[src/rtl/cpu_bus_serdes_if.sv]
// CPU request/ack signals and narrow pad-lane signals of cpu_bus_serdes.
// slave = the serdes itself, master = core plus pad environment.
interface cpu_bus_serdes_if #(
    parameter int unsigned ADDR_W = 32,
    parameter int unsigned DATA_W = 32,
    parameter int unsigned LANE_W = 8
);
    logic              cpu_req;
    logic              cpu_we;
    logic [ADDR_W-1:0] cpu_addr;
    logic [DATA_W-1:0] cpu_wdata;
    logic              cpu_ack;
    logic [DATA_W-1:0] cpu_rdata;
    logic              busy;
    logic [LANE_W-1:0] bus_addr_o;
    logic [LANE_W-1:0] bus_data_o;
    logic [LANE_W-1:0] bus_data_i;
    logic [LANE_W-1:0] bus_data_oe;
    logic              bus_frame;
    logic              bus_ready_i;

    modport master (
        output cpu_req, cpu_we, cpu_addr, cpu_wdata, bus_data_i, bus_ready_i,
        input  cpu_ack, cpu_rdata, busy, bus_addr_o, bus_data_o, bus_data_oe, bus_frame
    );

    modport slave (
        input  cpu_req, cpu_we, cpu_addr, cpu_wdata, bus_data_i, bus_ready_i,
        output cpu_ack, cpu_rdata, busy, bus_addr_o, bus_data_o, bus_data_oe, bus_frame
    );
endinterface

[src/rtl/cpu_bus_serdes.sv]
// Serialises one CPU transaction onto LANE_W-wide pad lanes (ADDR, CMD, DATA beats)
// and reassembles read data. Define BUS_WAIT_EN to advance beats only on bus_ready_i.
module cpu_bus_serdes #(
    parameter int unsigned ADDR_W = 32,
    parameter int unsigned DATA_W = 32,
    parameter int unsigned LANE_W = 8
) (
    input logic             clk,
    input logic             rst_n,
    cpu_bus_serdes_if.slave bus
);
    localparam int unsigned A_BEATS   = ADDR_W / LANE_W;
    localparam int unsigned D_BEATS   = DATA_W / LANE_W;
    localparam int unsigned MAX_BEATS = (A_BEATS > D_BEATS) ? A_BEATS : D_BEATS;
    localparam int unsigned CNT_W     = (MAX_BEATS > 1) ? $clog2(MAX_BEATS) : 1;
    localparam logic [CNT_W-1:0] A_LAST = CNT_W'(A_BEATS - 1);
    localparam logic [CNT_W-1:0] D_LAST = CNT_W'(D_BEATS - 1);

    typedef enum logic [2:0] {IDLE, ADDR, CMD, DATA, DONE} state_t;

    state_t            state;
    logic [CNT_W-1:0]  beat;
    logic              we_q;
    logic [ADDR_W-1:0] addr_sh;
    logic [DATA_W-1:0] wdata_sh;
    logic [DATA_W-1:0] rd_sh;
    logic [DATA_W-1:0] rd_next;
    logic [LANE_W-1:0] cmd_word;
    logic              advance;

`ifdef BUS_WAIT_EN
    assign advance = bus.bus_ready_i;
`else
    logic unused_ready;
    assign advance      = 1'b1;
    assign unused_ready = bus.bus_ready_i;
`endif

    // Latched address/write data are kept as shift registers: the next slice is always
    // in the low lane, and read data shifts in from the top so slice 0 ends up lowest.
    generate
        if (D_BEATS > 1) begin : g_rd_multi
            assign rd_next = {bus.bus_data_i, rd_sh[DATA_W-1:LANE_W]};
        end else begin : g_rd_single
            assign rd_next = bus.bus_data_i;
        end
    endgenerate

    always_comb begin
        cmd_word    = '0;
        cmd_word[0] = we_q;
        cmd_word[1] = 1'b1;
    end

    always_ff @(posedge clk or negedge rst_n) begin
        if (!rst_n) begin
            state           <= IDLE;
            beat            <= '0;
            we_q            <= 1'b0;
            addr_sh         <= '0;
            wdata_sh        <= '0;
            rd_sh           <= '0;
            bus.cpu_ack     <= 1'b0;
            bus.cpu_rdata   <= '0;
            bus.busy        <= 1'b0;
            bus.bus_addr_o  <= '0;
            bus.bus_data_o  <= '0;
            bus.bus_data_oe <= '0;
            bus.bus_frame   <= 1'b0;
        end else begin
            unique case (state)
                IDLE: begin
                    if (bus.cpu_req) begin
                        state          <= ADDR;
                        beat           <= '0;
                        we_q           <= bus.cpu_we;
                        addr_sh        <= bus.cpu_addr >> LANE_W;
                        wdata_sh       <= bus.cpu_wdata;
                        bus.bus_addr_o <= bus.cpu_addr[LANE_W-1:0];
                        bus.bus_frame  <= 1'b1;
                        bus.busy       <= 1'b1;
                    end
                end
                ADDR: begin
                    if (advance) begin
                        if (beat == A_LAST) begin
                            state          <= CMD;
                            beat           <= '0;
                            bus.bus_addr_o <= cmd_word;
                        end else begin
                            beat           <= beat + 1'b1;
                            bus.bus_addr_o <= addr_sh[LANE_W-1:0];
                            addr_sh        <= addr_sh >> LANE_W;
                        end
                    end
                end
                CMD: begin
                    if (advance) begin
                        state          <= DATA;
                        beat           <= '0;
                        bus.bus_addr_o <= '0;
                        if (we_q) begin
                            bus.bus_data_o  <= wdata_sh[LANE_W-1:0];
                            bus.bus_data_oe <= '1;
                            wdata_sh        <= wdata_sh >> LANE_W;
                        end
                    end
                end
                DATA: begin
                    if (advance) begin
                        if (!we_q) begin
                            rd_sh <= rd_next;
                        end
                        if (beat == D_LAST) begin
                            state           <= DONE;
                            beat            <= '0;
                            bus.bus_frame   <= 1'b0;
                            bus.bus_data_o  <= '0;
                            bus.bus_data_oe <= '0;
                            bus.cpu_ack     <= 1'b1;
                            if (!we_q) begin
                                bus.cpu_rdata <= rd_next;
                            end
                        end else begin
                            beat <= beat + 1'b1;
                            if (we_q) begin
                                bus.bus_data_o <= wdata_sh[LANE_W-1:0];
                                wdata_sh       <= wdata_sh >> LANE_W;
                            end
                        end
                    end
                end
                DONE: begin
                    state       <= IDLE;
                    bus.cpu_ack <= 1'b0;
                    bus.busy    <= 1'b0;
                end
                default: state <= IDLE;
            endcase
        end
    end
endmodule
[src/flat_wrapper.sv]
// flat-port wrapper written by rule: the top's interface ports become plain ports
module cpu_bus_serdes_flat 
#(
    parameter int unsigned ADDR_W = 32,
    parameter int unsigned DATA_W = 32,
    parameter int unsigned LANE_W = 8
)
  (clk, rst_n, bus_cpu_req, bus_cpu_we, bus_cpu_addr, bus_cpu_wdata, bus_bus_data_i, bus_bus_ready_i, bus_cpu_ack, bus_cpu_rdata, bus_busy, bus_bus_addr_o, bus_bus_data_o, bus_bus_data_oe, bus_bus_frame);
  cpu_bus_serdes_if #(.ADDR_W(ADDR_W), .DATA_W(DATA_W), .LANE_W(LANE_W)) bus_i ();
  input logic clk;
  input logic rst_n;
  input wire logic [$bits(bus_i.cpu_req)-1:0] bus_cpu_req;
  input wire logic [$bits(bus_i.cpu_we)-1:0] bus_cpu_we;
  input wire logic [$bits(bus_i.cpu_addr)-1:0] bus_cpu_addr;
  input wire logic [$bits(bus_i.cpu_wdata)-1:0] bus_cpu_wdata;
  input wire logic [$bits(bus_i.bus_data_i)-1:0] bus_bus_data_i;
  input wire logic [$bits(bus_i.bus_ready_i)-1:0] bus_bus_ready_i;
  output wire logic [$bits(bus_i.cpu_ack)-1:0] bus_cpu_ack;
  output wire logic [$bits(bus_i.cpu_rdata)-1:0] bus_cpu_rdata;
  output wire logic [$bits(bus_i.busy)-1:0] bus_busy;
  output wire logic [$bits(bus_i.bus_addr_o)-1:0] bus_bus_addr_o;
  output wire logic [$bits(bus_i.bus_data_o)-1:0] bus_bus_data_o;
  output wire logic [$bits(bus_i.bus_data_oe)-1:0] bus_bus_data_oe;
  output wire logic [$bits(bus_i.bus_frame)-1:0] bus_bus_frame;
  assign bus_i.cpu_req = bus_cpu_req;
  assign bus_i.cpu_we = bus_cpu_we;
  assign bus_i.cpu_addr = bus_cpu_addr;
  assign bus_i.cpu_wdata = bus_cpu_wdata;
  assign bus_i.bus_data_i = bus_bus_data_i;
  assign bus_i.bus_ready_i = bus_bus_ready_i;
  assign bus_cpu_ack = bus_i.cpu_ack;
  assign bus_cpu_rdata = bus_i.cpu_rdata;
  assign bus_busy = bus_i.busy;
  assign bus_bus_addr_o = bus_i.bus_addr_o;
  assign bus_bus_data_o = bus_i.bus_data_o;
  assign bus_bus_data_oe = bus_i.bus_data_oe;
  assign bus_bus_frame = bus_i.bus_frame;
  cpu_bus_serdes #(.ADDR_W(ADDR_W), .DATA_W(DATA_W), .LANE_W(LANE_W)) u_core (.clk(clk), .rst_n(rst_n), .bus(bus_i));
endmodule
[config.mk]
export PLATFORM = asap7
export DESIGN_NAME = cpu_bus_serdes_flat
export DESIGN_NICKNAME = d
export VERILOG_FILES = /design/src/rtl/cpu_bus_serdes_if.sv /design/src/rtl/cpu_bus_serdes.sv /design/src/flat_wrapper.sv
export SDC_FILE = /design/constraint.sdc
export NUM_CORES = 1
export LEC_CHECK = 0
export BUFFER_PORTS_ARGS = -buffer_cell BUFx2_ASAP7_75t_R
export CORE_ASPECT_RATIO = 0.6
export CORE_MARGIN = 1
export CORE_UTILIZATION = 57
export CORNER = BC
export CTS_CLUSTER_DIAMETER = 5
export DETAILED_ROUTE_END_ITERATION = 10
export PLACE_DENSITY = 0.84
export SYNTH_ARGS = -nofsm -noshare
export SYNTH_HDL_FRONTEND = slang
export SYNTH_SLANG_ARGS = --single-unit
[constraint.sdc]
# times in ps, capacitances in fF
create_clock -name clk -period 215 [get_ports clk]
set_clock_uncertainty 15 [all_clocks]
set_input_delay 32.25 -clock clk [delete_from_list [all_inputs] [get_ports clk]]
set_output_delay 32.25 -clock clk [all_outputs]
set_load 3 [all_outputs]
Word level (Yosys, flattened, before mapping)
Cells that the tools add are included.

Add/sub/neg operators: 1. Mux-type cells: 29. Reductions and logical operators: 22. Equality and inequality tests: 11. Bitwise logic cells: 1.

Operators by type and width (number): 2-to-1 mux 32 bit (5); one-hot mux 32 bit (3 select lines) (1); one-hot mux 32 bit (2 select lines) (1); 2-to-1 mux 8 bit (6); one-hot mux 8 bit (2 select lines) (2); one-hot mux 8 bit (3 select lines) (1); AND reduction 3 bit (6); one-hot mux 3 bit (4 select lines) (1); AND reduction 2 bit (6); nonzero test 2 bit (5); 2-to-1 mux 3 bit (3); nonzero test 3 bit (3); == test 3 x 2 -> 1 bit (second input constant) (2); != test 2 x 1 -> 1 bit (second input constant) (3); != test 2 bit (second input constant) (3); one-hot mux 1 bit (2 select lines) (3); one-hot mux 2 bit (3 select lines) (1); 2-to-1 mux 2 bit (2); == test 3 x 1 -> 1 bit (second input constant) (1); == test 3 bit (second input constant) (1); logical NOT 3 bit (1); 2-to-1 mux 1 bit (3); adder 2 x 1 -> 2 bit (second input constant) (1); == test 2 bit (second input constant) (1); other kinds (2) (2).

Input port bits: 77. Output and inout port bits: 59. Logic and storage cells: 77. Register bits after elaboration: 161.

Logic depth before layout (Yosys ltp)
Gate-level depths: netlist of run 1.

Depth after elaboration: 4. Mapped depth: 7. Mapped depth without buffers: 4.

Worst setup path after synthesis of run 1
No wires, ideal clock.

Path kind: reg2reg. Start: register u_core.beat[1]. End: register u_core.addr_sh[10]. Arrival time: 175.2 ps. Data required time: 184.8 ps. Setup time: 15.2 ps. Cell stages (with the launch flop): 6. Buffers on the path: 1. Clock period less this slack: 205.4 ps. Setup slack: 9.6 ps. Path through: DFFASRHQNx1 -> OR3x2 -> OA211x2 -> BUFx6f -> OA211x2 -> AOI21x1.

Longest elaborated chain between the ends: 3.

Ends and longest elaborated chain: start: declaration (line cpu_bus_serdes.sv:22) `logic [CNT_W-1:0] beat;`; start signal: assignment (line cpu_bus_serdes.sv:91) `beat <= beat + 1'b1;`; start signal: assignment (line cpu_bus_serdes.sv:125) `beat <= beat + 1'b1;`; == test 2 bit (line cpu_bus_serdes.sv:86) `if (beat == A_LAST) begin`; != test 2 bit (no source line); AND reduction 3 bit (no source line); end signal: assignment (line cpu_bus_serdes.sv:77) `addr_sh <= bus.cpu_addr >> LANE_W;`; end signal: assignment (line cpu_bus_serdes.sv:93) `addr_sh <= addr_sh >> LANE_W;`; end: declaration (line cpu_bus_serdes.sv:24) `logic [ADDR_W-1:0] addr_sh;`.

Every way passes these cells. A chain may end at the register's enable or synchronous reset.

Worst setup path in the final report of run 1
Start: register u_core.state[2]. End: register u_core.wdata_sh[27].

Longest elaborated chain between the ends: 3. Elaborated cells between the ends (all ways): 8. Those cells by class: eq/ne (4); mux (1); reduce/logical (3).

Ends and longest elaborated chain: start: declaration (line cpu_bus_serdes.sv:21) `state_t state;`; start signal: assignment (line cpu_bus_serdes.sv:57) `state <= IDLE;`; start signal: assignment (line cpu_bus_serdes.sv:74) `state <= ADDR;`; start signal: assignment (line cpu_bus_serdes.sv:87) `state <= CMD;`; == test 3 x 2 -> 1 bit or logical NOT 3 bit (tied branches) (line cpu_bus_serdes.sv:71) `unique case (state)`; != test 2 bit (no source line) or nonzero test 3 bit (tied branches); AND reduction 3 bit (no source line); end signal: assignment (line cpu_bus_serdes.sv:78) `wdata_sh <= bus.cpu_wdata;`; end signal: assignment (line cpu_bus_serdes.sv:105) `wdata_sh <= wdata_sh >> LANE_W;`; end signal: assignment (line cpu_bus_serdes.sv:128) `wdata_sh <= wdata_sh >> LANE_W;`; end: declaration (line cpu_bus_serdes.sv:25) `logic [DATA_W-1:0] wdata_sh;`.

Parallel ways exist; a longest one is shown, timed or not.

==> flow_summary_export.csv, run 1 <==
group,metric,value,unit
cts,clkTransAtPathRegs,12,ps
layout,area_delta_synth_final,37.5,%
layout,n_antenna_cell,0,
synth,ys_types,33,
floorplan,die_area,230,um^2
cts,clk_path_buf_depth,2,
layout,layout_common_cells,"312 x BUFx2, 138 x DFFASRHQNx1, 138 x TIEHIx1",
place,place_ws,3.25,ps
cts,cts.sinks,138,
timing,tightest_slew,107,ps
timing,hold_viol,0,
synth,synthesis.area,98.1,um^2
place,place_area,115,um^2
floorplan,std_cell_rows,37,
timing,setup_slack,2.12,ps
power_and_ir_drop,seq_power_share,32.5,%
worst_setup_path,r2r_start,"u_core.state[2]$_DFFE_PN0P_",
floorplan,coreArea,169,um^2
power_and_ir_drop,p_clk_share,15.8,%
place,port-buffer-count,134,
worst_setup_path,cp-start-kind,"flop",
worst_setup_path,cp-startpoint,"u_core.state[2]$_DFFE_PN0P_",
worst_hold_path,hp-class,"input port to flop",
global_routing,grt_max_degree,58,
detailed_routing,first_iter_violations,188,
timing,final-max-slew-violation-count,0,
layout,layout-drive-gt1-share,43.3,%
timing,finalCritPeriodShare,99.0,%
layout,final_cells,1223,
place,dp_hpwl,1400,um
synth,netlist_instances,680,
global_routing,grt_pass1_wl,3760,um
worst_setup_path,r2r-end,"u_core.wdata_sh[27]$_DFFE_PN0P_",
detailed_routing,drt_first_pass_iters,4,
place,placed_cells,1002,
power_and_ir_drop,powerDensity,46300,nW/um^2
global_routing,grt_pass1_vias,7586,
worst_setup_path,r2r_slack,2,ps
timing,max_freq,4700,MHz
cts,worstSkewPairLatency,62,ps
worst_setup_path,cp.required,247,ps
synth,seq_area_frac_synth,53.3,%
power_and_ir_drop,p_comb_share,51.7,%
power_and_ir_drop,netSwitchingFraction,38.1,%
worst_setup_path,crit_arrival,245,ps
floorplan,initial_utilization,58.1,%
detailed_routing,drt-wirelength-per-cell,1.93,um
timing,setup_viol,0,
power_and_ir_drop,switchingPower,2.38,mW
worst_setup_path,critPathKind,"flop to flop",
cts,cts_buffers,17,
power_and_ir_drop,p_int,3.86,mW
layout,final_common_cell,"BUFx2",
synth,ys.flop_type,"DFFASRHQNx1",
detailed_routing,antenna_left,0,
job,maxCapViolCount,0,
run_status,outcome,"finished, final reports clean",
power_and_ir_drop,leakage,65.5,nW
cts,root_buffer,"BUFx4",
global_routing,overflow,0,
worst_setup_path,worstPathMaxFanout,32,
global_routing,grtUsageTotal,12.6,%
timing,min_period,213,ps
detailed_routing,viasPerCell,6.68,
synth,syn_area_per_cell,0.144,um^2
cts,cts_tree,"done",
floorplan,die_y,12.2,um
detailed_routing,drcViolationCount,0,
power_and_ir_drop,peakVddDrop,0.0148,V
worst_setup_path,endpoint,"u_core.wdata_sh[27]$_DFFE_PN0P_",
worst_setup_path,reg2reg_depth,7,
synth,yosys_warnings,1,
floorplan,die_w,18.9,um
synth,ys_ff_latch,138,
place,place_congestion,0.546,
detailed_routing,vias,8171,
layout,fin_area,135,um^2
worst_setup_path,endpoint_kind,"flop",
detailed_routing,wl,2360,um
cts,ctsHtreeMaxLevel,4,
timing,slew-limit-headroom,66.5,%
synth,asyncSetResetFlopFracSynth,100,%
layout,num-fill-cells,686,
layout,nets,1213,
floorplan,ios,136,
==> layout make-up <==
type	count	area (um^2)	share of cell area [%]
clock buffer	19	3.78	2.80
timing repair buffer	354	27.1	20.1
tie	138	6.04	4.48
clock inverter	13	1.92	1.43
tap	74	2.16	1.60
multi-input combinational	366	36.2	26.8
sequential	138	52.3	38.8
inverter	121	5.32	3.95
==> power by group through the flow <==
stage          Clock, mW  Sequential (mW)  Combinational, mW
5_1_grt             1.02             2.05               3.36
3_3_place_gp           0             2.03               2.94
2_1_floorplan          0             2.01               2.49
4_1_cts            0.984             2.02               3.08
3_5_place_dp           0             2.05               2.98
6_report           0.986             2.03               3.23
==> worst min path at each step <==
| stage | from | endpoint | slack [ps] | cells after the start |
|---|---|---|---|---|
| 2_1_floorplan | rst_n | u_core.addr_sh[0]$_DFFE_PN0P_ | 0.3 | 0 |
| 3_3_place_gp | u_core.addr_sh[13]$_DFFE_PN0P_ | u_core.addr_sh[13]$_DFFE_PN0P_ | 23 | 1 |
| 3_5_place_dp | u_core.addr_sh[13]$_DFFE_PN0P_ | u_core.addr_sh[13]$_DFFE_PN0P_ | 24 | 1 |
| 4_1_cts | bus_cpu_req | u_core.bus.busy$_DFFE_PN0P_ | 0.05 | 4 |
| 5_1_grt | bus_cpu_req | u_core.bus.busy$_DFFE_PN0P_ | 1 | 4 |
| 6_report | bus_cpu_req | u_core.bus.busy$_DFFE_PN0P_ | 2 | 4 |
==> synth_stat cells, drive strengths merged, types with 4 or more instances <==
| master | instances | area [um^2] |
|---|---|---|
| OR3 | 4 | 0.452 |
| NAND2 | 48 | 4.20 |
| AO32 | 7 | 0.816 |
| AO22 | 9 | 1.18 |
| AOI21 | 33 | 3.85 |
| INV | 121 | 5.32 |
| DFFASRHQN | 138 | 52.3 |
| BUF | 54 | 4.29 |
| OA21 | 62 | 6.33 |
| OR4 | 16 | 1.63 |
| AO21 | 75 | 6.58 |
| AND2 | 13 | 1.20 |
| OA211 | 25 | 2.92 |
| AND3 | 52 | 4.55 |
| NOR2 | 11 | 1.02 |
==> worst max-delay path, stage by stage, from the launching register on <==
cell and delay [ps]:
DFFASRHQNx1 43, BUFx3 21, BUFx4f 24, NAND2x1 17, BUFx10 23, AND3x1 21, BUFx2 14, AO21x1 11
==> cell families (layout without fill, tap and decap cells) <==
kind of cell,Yosys count,count (layout),synth area share (%)
compound gates,215,215,22.7
buf+inv,175,507,9.80
simple gates,149,149,13.8
flops,138,138,53.3
xor+xnor,2,2,0.327
other cells,1,138,0.0446
==> state kept, by name, summed over array words and instances (netlist names) <==
signal / cells
u_core.addr_sh: 24
u_core.beat: 2
u_core.bus.bus_addr_o: 8
u_core.bus.bus_data_o: 8
u_core.bus.bus_data_oe: 1
u_core.bus.bus_frame: 1
u_core.bus.busy: 1
u_core.bus.cpu_ack: 1
u_core.bus.cpu_rdata: 32
u_core.rd_sh: 24
u_core.state: 3
u_core.wdata_sh: 32
u_core.we_q: 1
==> through the flow <==
step	hold slack, ps	utilization, %	TNS, ps	total power, mW
after global routing	1.41	79.9	-1.07	6.43
after global placement	23.5	68.0	0	4.97
final	2.02	79.9	0	6.24
after detailed placement	24.0	68.0	0	5.02
after floorplan	0.347	-	0	4.51
after CTS	0.0458	79.1	0	6.09
==> metal layers <==
metal  GRT usage, %  vias to the layer above  routed length, um
M1                -                     3008                  -
M6                0                        0                  0
M7                0                        -                  0
M2             28.8                     4282                766
M4             3.73                       94                327
M5             3.82                        0                 89
M3             25.7                      787               1180
==> what timing repair did <==
action	in CTS	in global routing
setup buffers	0	10
resized for setup	0	4
hold endpoints to repair	223	0
hold buffers	178	0
setup endpoints to repair	0	11
Power figures use the tool's default switching activity.
==> inputs of run 2 (changes only) <==
==> constraint.sdc (replaced) <==
# times in ps, capacitances in fF
create_clock -name clk -period 215 [get_ports clk]
set_clock_uncertainty 15 [all_clocks]
set_input_delay 53.75 -clock clk [delete_from_list [all_inputs] [get_ports clk]]
set_output_delay 53.75 -clock clk [all_outputs]
set_load 3 [all_outputs]
==> flow_summary_export.csv, run 2 (synthesis results as in run 1) <==
group,metric,value,unit
cts,cts.sinks,138,
worst_setup_path,endpoint_kind,"flop",
cts,clkTransAtPathRegs,13,ps
timing,whs,2.23,ps
layout,multi_input_area,36.1,um^2
layout,area_delta_synth_final,25.8,%
layout,layout_common_cells,"166 x BUFx2, 138 x DFFASRHQNx1, 138 x TIEHIx1",
timing,finalCritPeriodShare,98.2,%
power_and_ir_drop,leakage,58.3,nW
worst_setup_path,critPathKind,"flop to flop",
layout,fin_area,123,um^2
job,maxCapViolCount,0,
floorplan,die_y,12.2,um
global_routing,grt_max_degree,43,
detailed_routing,drcViolationCount,0,
floorplan,ios,136,
cts,cts_tree,"done",
layout,nets,1056,
layout,regArea,52.3,um^2
worst_setup_path,cp.required,247,ps
cts,worstSkewPairLatency,62,ps
run_status,outcome,"finished, final reports clean",
cts,ctsHtreeMaxLevel,4,
worst_hold_path,hp-class,"input port to flop",
place,port-buffer-count,134,
layout,final_common_cell,"BUFx2",
detailed_routing,wl,1910,um
timing,min_period,211,ps
place,place_area,115,um^2
global_routing,grtUsageTotal,10.4,%
place,place_ws,13.1,ps
global_routing,grt_pass1_wl,3120,um
timing,final-max-slew-violation-count,0,
timing,slew-limit-headroom,74.4,%
timing,setup_viol,0,
power_and_ir_drop,p_total,5.98,mW
floorplan,die_area,230,um^2
global_routing,overflow,0,
detailed_routing,first_iter_violations,199,
detailed_routing,viasPerCell,6.68,
power_and_ir_drop,powerDensity,48500,nW/um^2
place,placed_cells,1001,
layout,largestRegisters,"u_core.bus.cpu_rdata x32, u_core.wdata_sh x32",
place,place_congestion,0.548,
layout,layout-drive-gt1-share,34.5,%
worst_setup_path,cp-start-kind,"flop",
worst_setup_path,crit_arrival,243,ps
cts,post-cts-setup-buffers,0,
detailed_routing,drt_first_pass_iters,4,
layout,num-fill-cells,819,
worst_setup_path,r2r_slack,4,ps
timing,rsz0062_at_grt,"true",
floorplan,std_cell_rows,37,
place,dp_hpwl,1370,um
timing,setup_slack,3.87,ps
timing,hold_viol,0,
cts,cts_buffers,17,
timing,tightest_slew,82.1,ps
layout,final_cells,1066,
layout,n_antenna_cell,0,
floorplan,initial_utilization,58.1,%
detailed_routing,vias,7124,
cts,root_buffer,"BUFx4",
floorplan,die_w,18.9,um
floorplan,coreArea,169,um^2
timing,max_freq,4740,MHz
detailed_routing,antenna_left,0,
power_and_ir_drop,peakVddDrop,0.0153,V
cts,clk_path_buf_depth,2,
worst_setup_path,worstPathMaxFanout,32,
detailed_routing,drt-wirelength-per-cell,1.79,um
global_routing,grt_pass1_vias,6583,
## run 2: final timing paths
| path | cells after the start | start | to |
|---|---|---|---|
| hold / removal | 3 | bus_bus_data_i[7] | u_core.rd_sh[31]$_DFFE_PN0P_ |
| setup / recovery | 6 | u_core.state[1]$_DFFE_PN0P_ | u_core.wdata_sh[4]$_DFFE_PN0P_ |
| hold reg to reg | 1 | u_core.addr_sh[8]$_DFFE_PN0P_ | u_core.addr_sh[8]$_DFFE_PN0P_ |
| min in group asynchronous | 3 | rst_n | u_core.bus.cpu_rdata[19]$_DFFE_PN0P_ |
| setup reg to reg | 6 | u_core.state[1]$_DFFE_PN0P_ | u_core.wdata_sh[4]$_DFFE_PN0P_ |
| max in group asynchronous | 3 | rst_n | u_core.rd_sh[27]$_DFFE_PN0P_ |
## run 2: cell type report
cell class	instances	share of cell area, %
Clock buffer	19	3.06
Clock inverter	13	1.54
Inverter	121	4.33
Multi-Input combinational cell	366	29.3
Sequential cell	138	42.4
Tap cell	74	1.75
Tie cell	138	4.89
Timing Repair Buffer	197	12.8
## run 2: per-stage QoR
stage	utilization, %	setup TNS, ps
after CTS	72.8	0
final	73.1	0
after floorplan	-	0
after global placement	68.3	0
after detailed placement	68.3	0
after global routing	73.1	-1.59
## run 2: what timing repair did
item	in CTS	in global routing
endpoints found under the hold margin	51	5
hold buffers	28	5
gates resized for setup	1	0
pin swaps	0	0
setup endpoints to repair	8	6
## run 2: where the power goes
part           internal (mW)  leakage, nW  switching (mW)
combinational           1.46         37.3            1.53
clock                  0.534         4.59           0.440
sequential              1.73         16.3           0.294
total                   3.72         58.3            2.26
## run 2: critical path, cell delays in order (launching register included)
cell	delay (ps)
DFFASRHQNx1	59
INVx2	15
BUFx3	27
NAND2x1	14
BUFx6f	21
AO21x1	19
OA21x2	15
## run 2: metal layers
layer | share of wire (%) | wire length [um] | track usage [%]
M4 | 12 | 233 | 3.80
M6 | 0 | 0 | 0
M2 | 38 | 719 | 25.7
M7 | 0 | 0 | 0
M3 | 47 | 887 | 19.0
M5 | 3.5 | 66 | 3.01
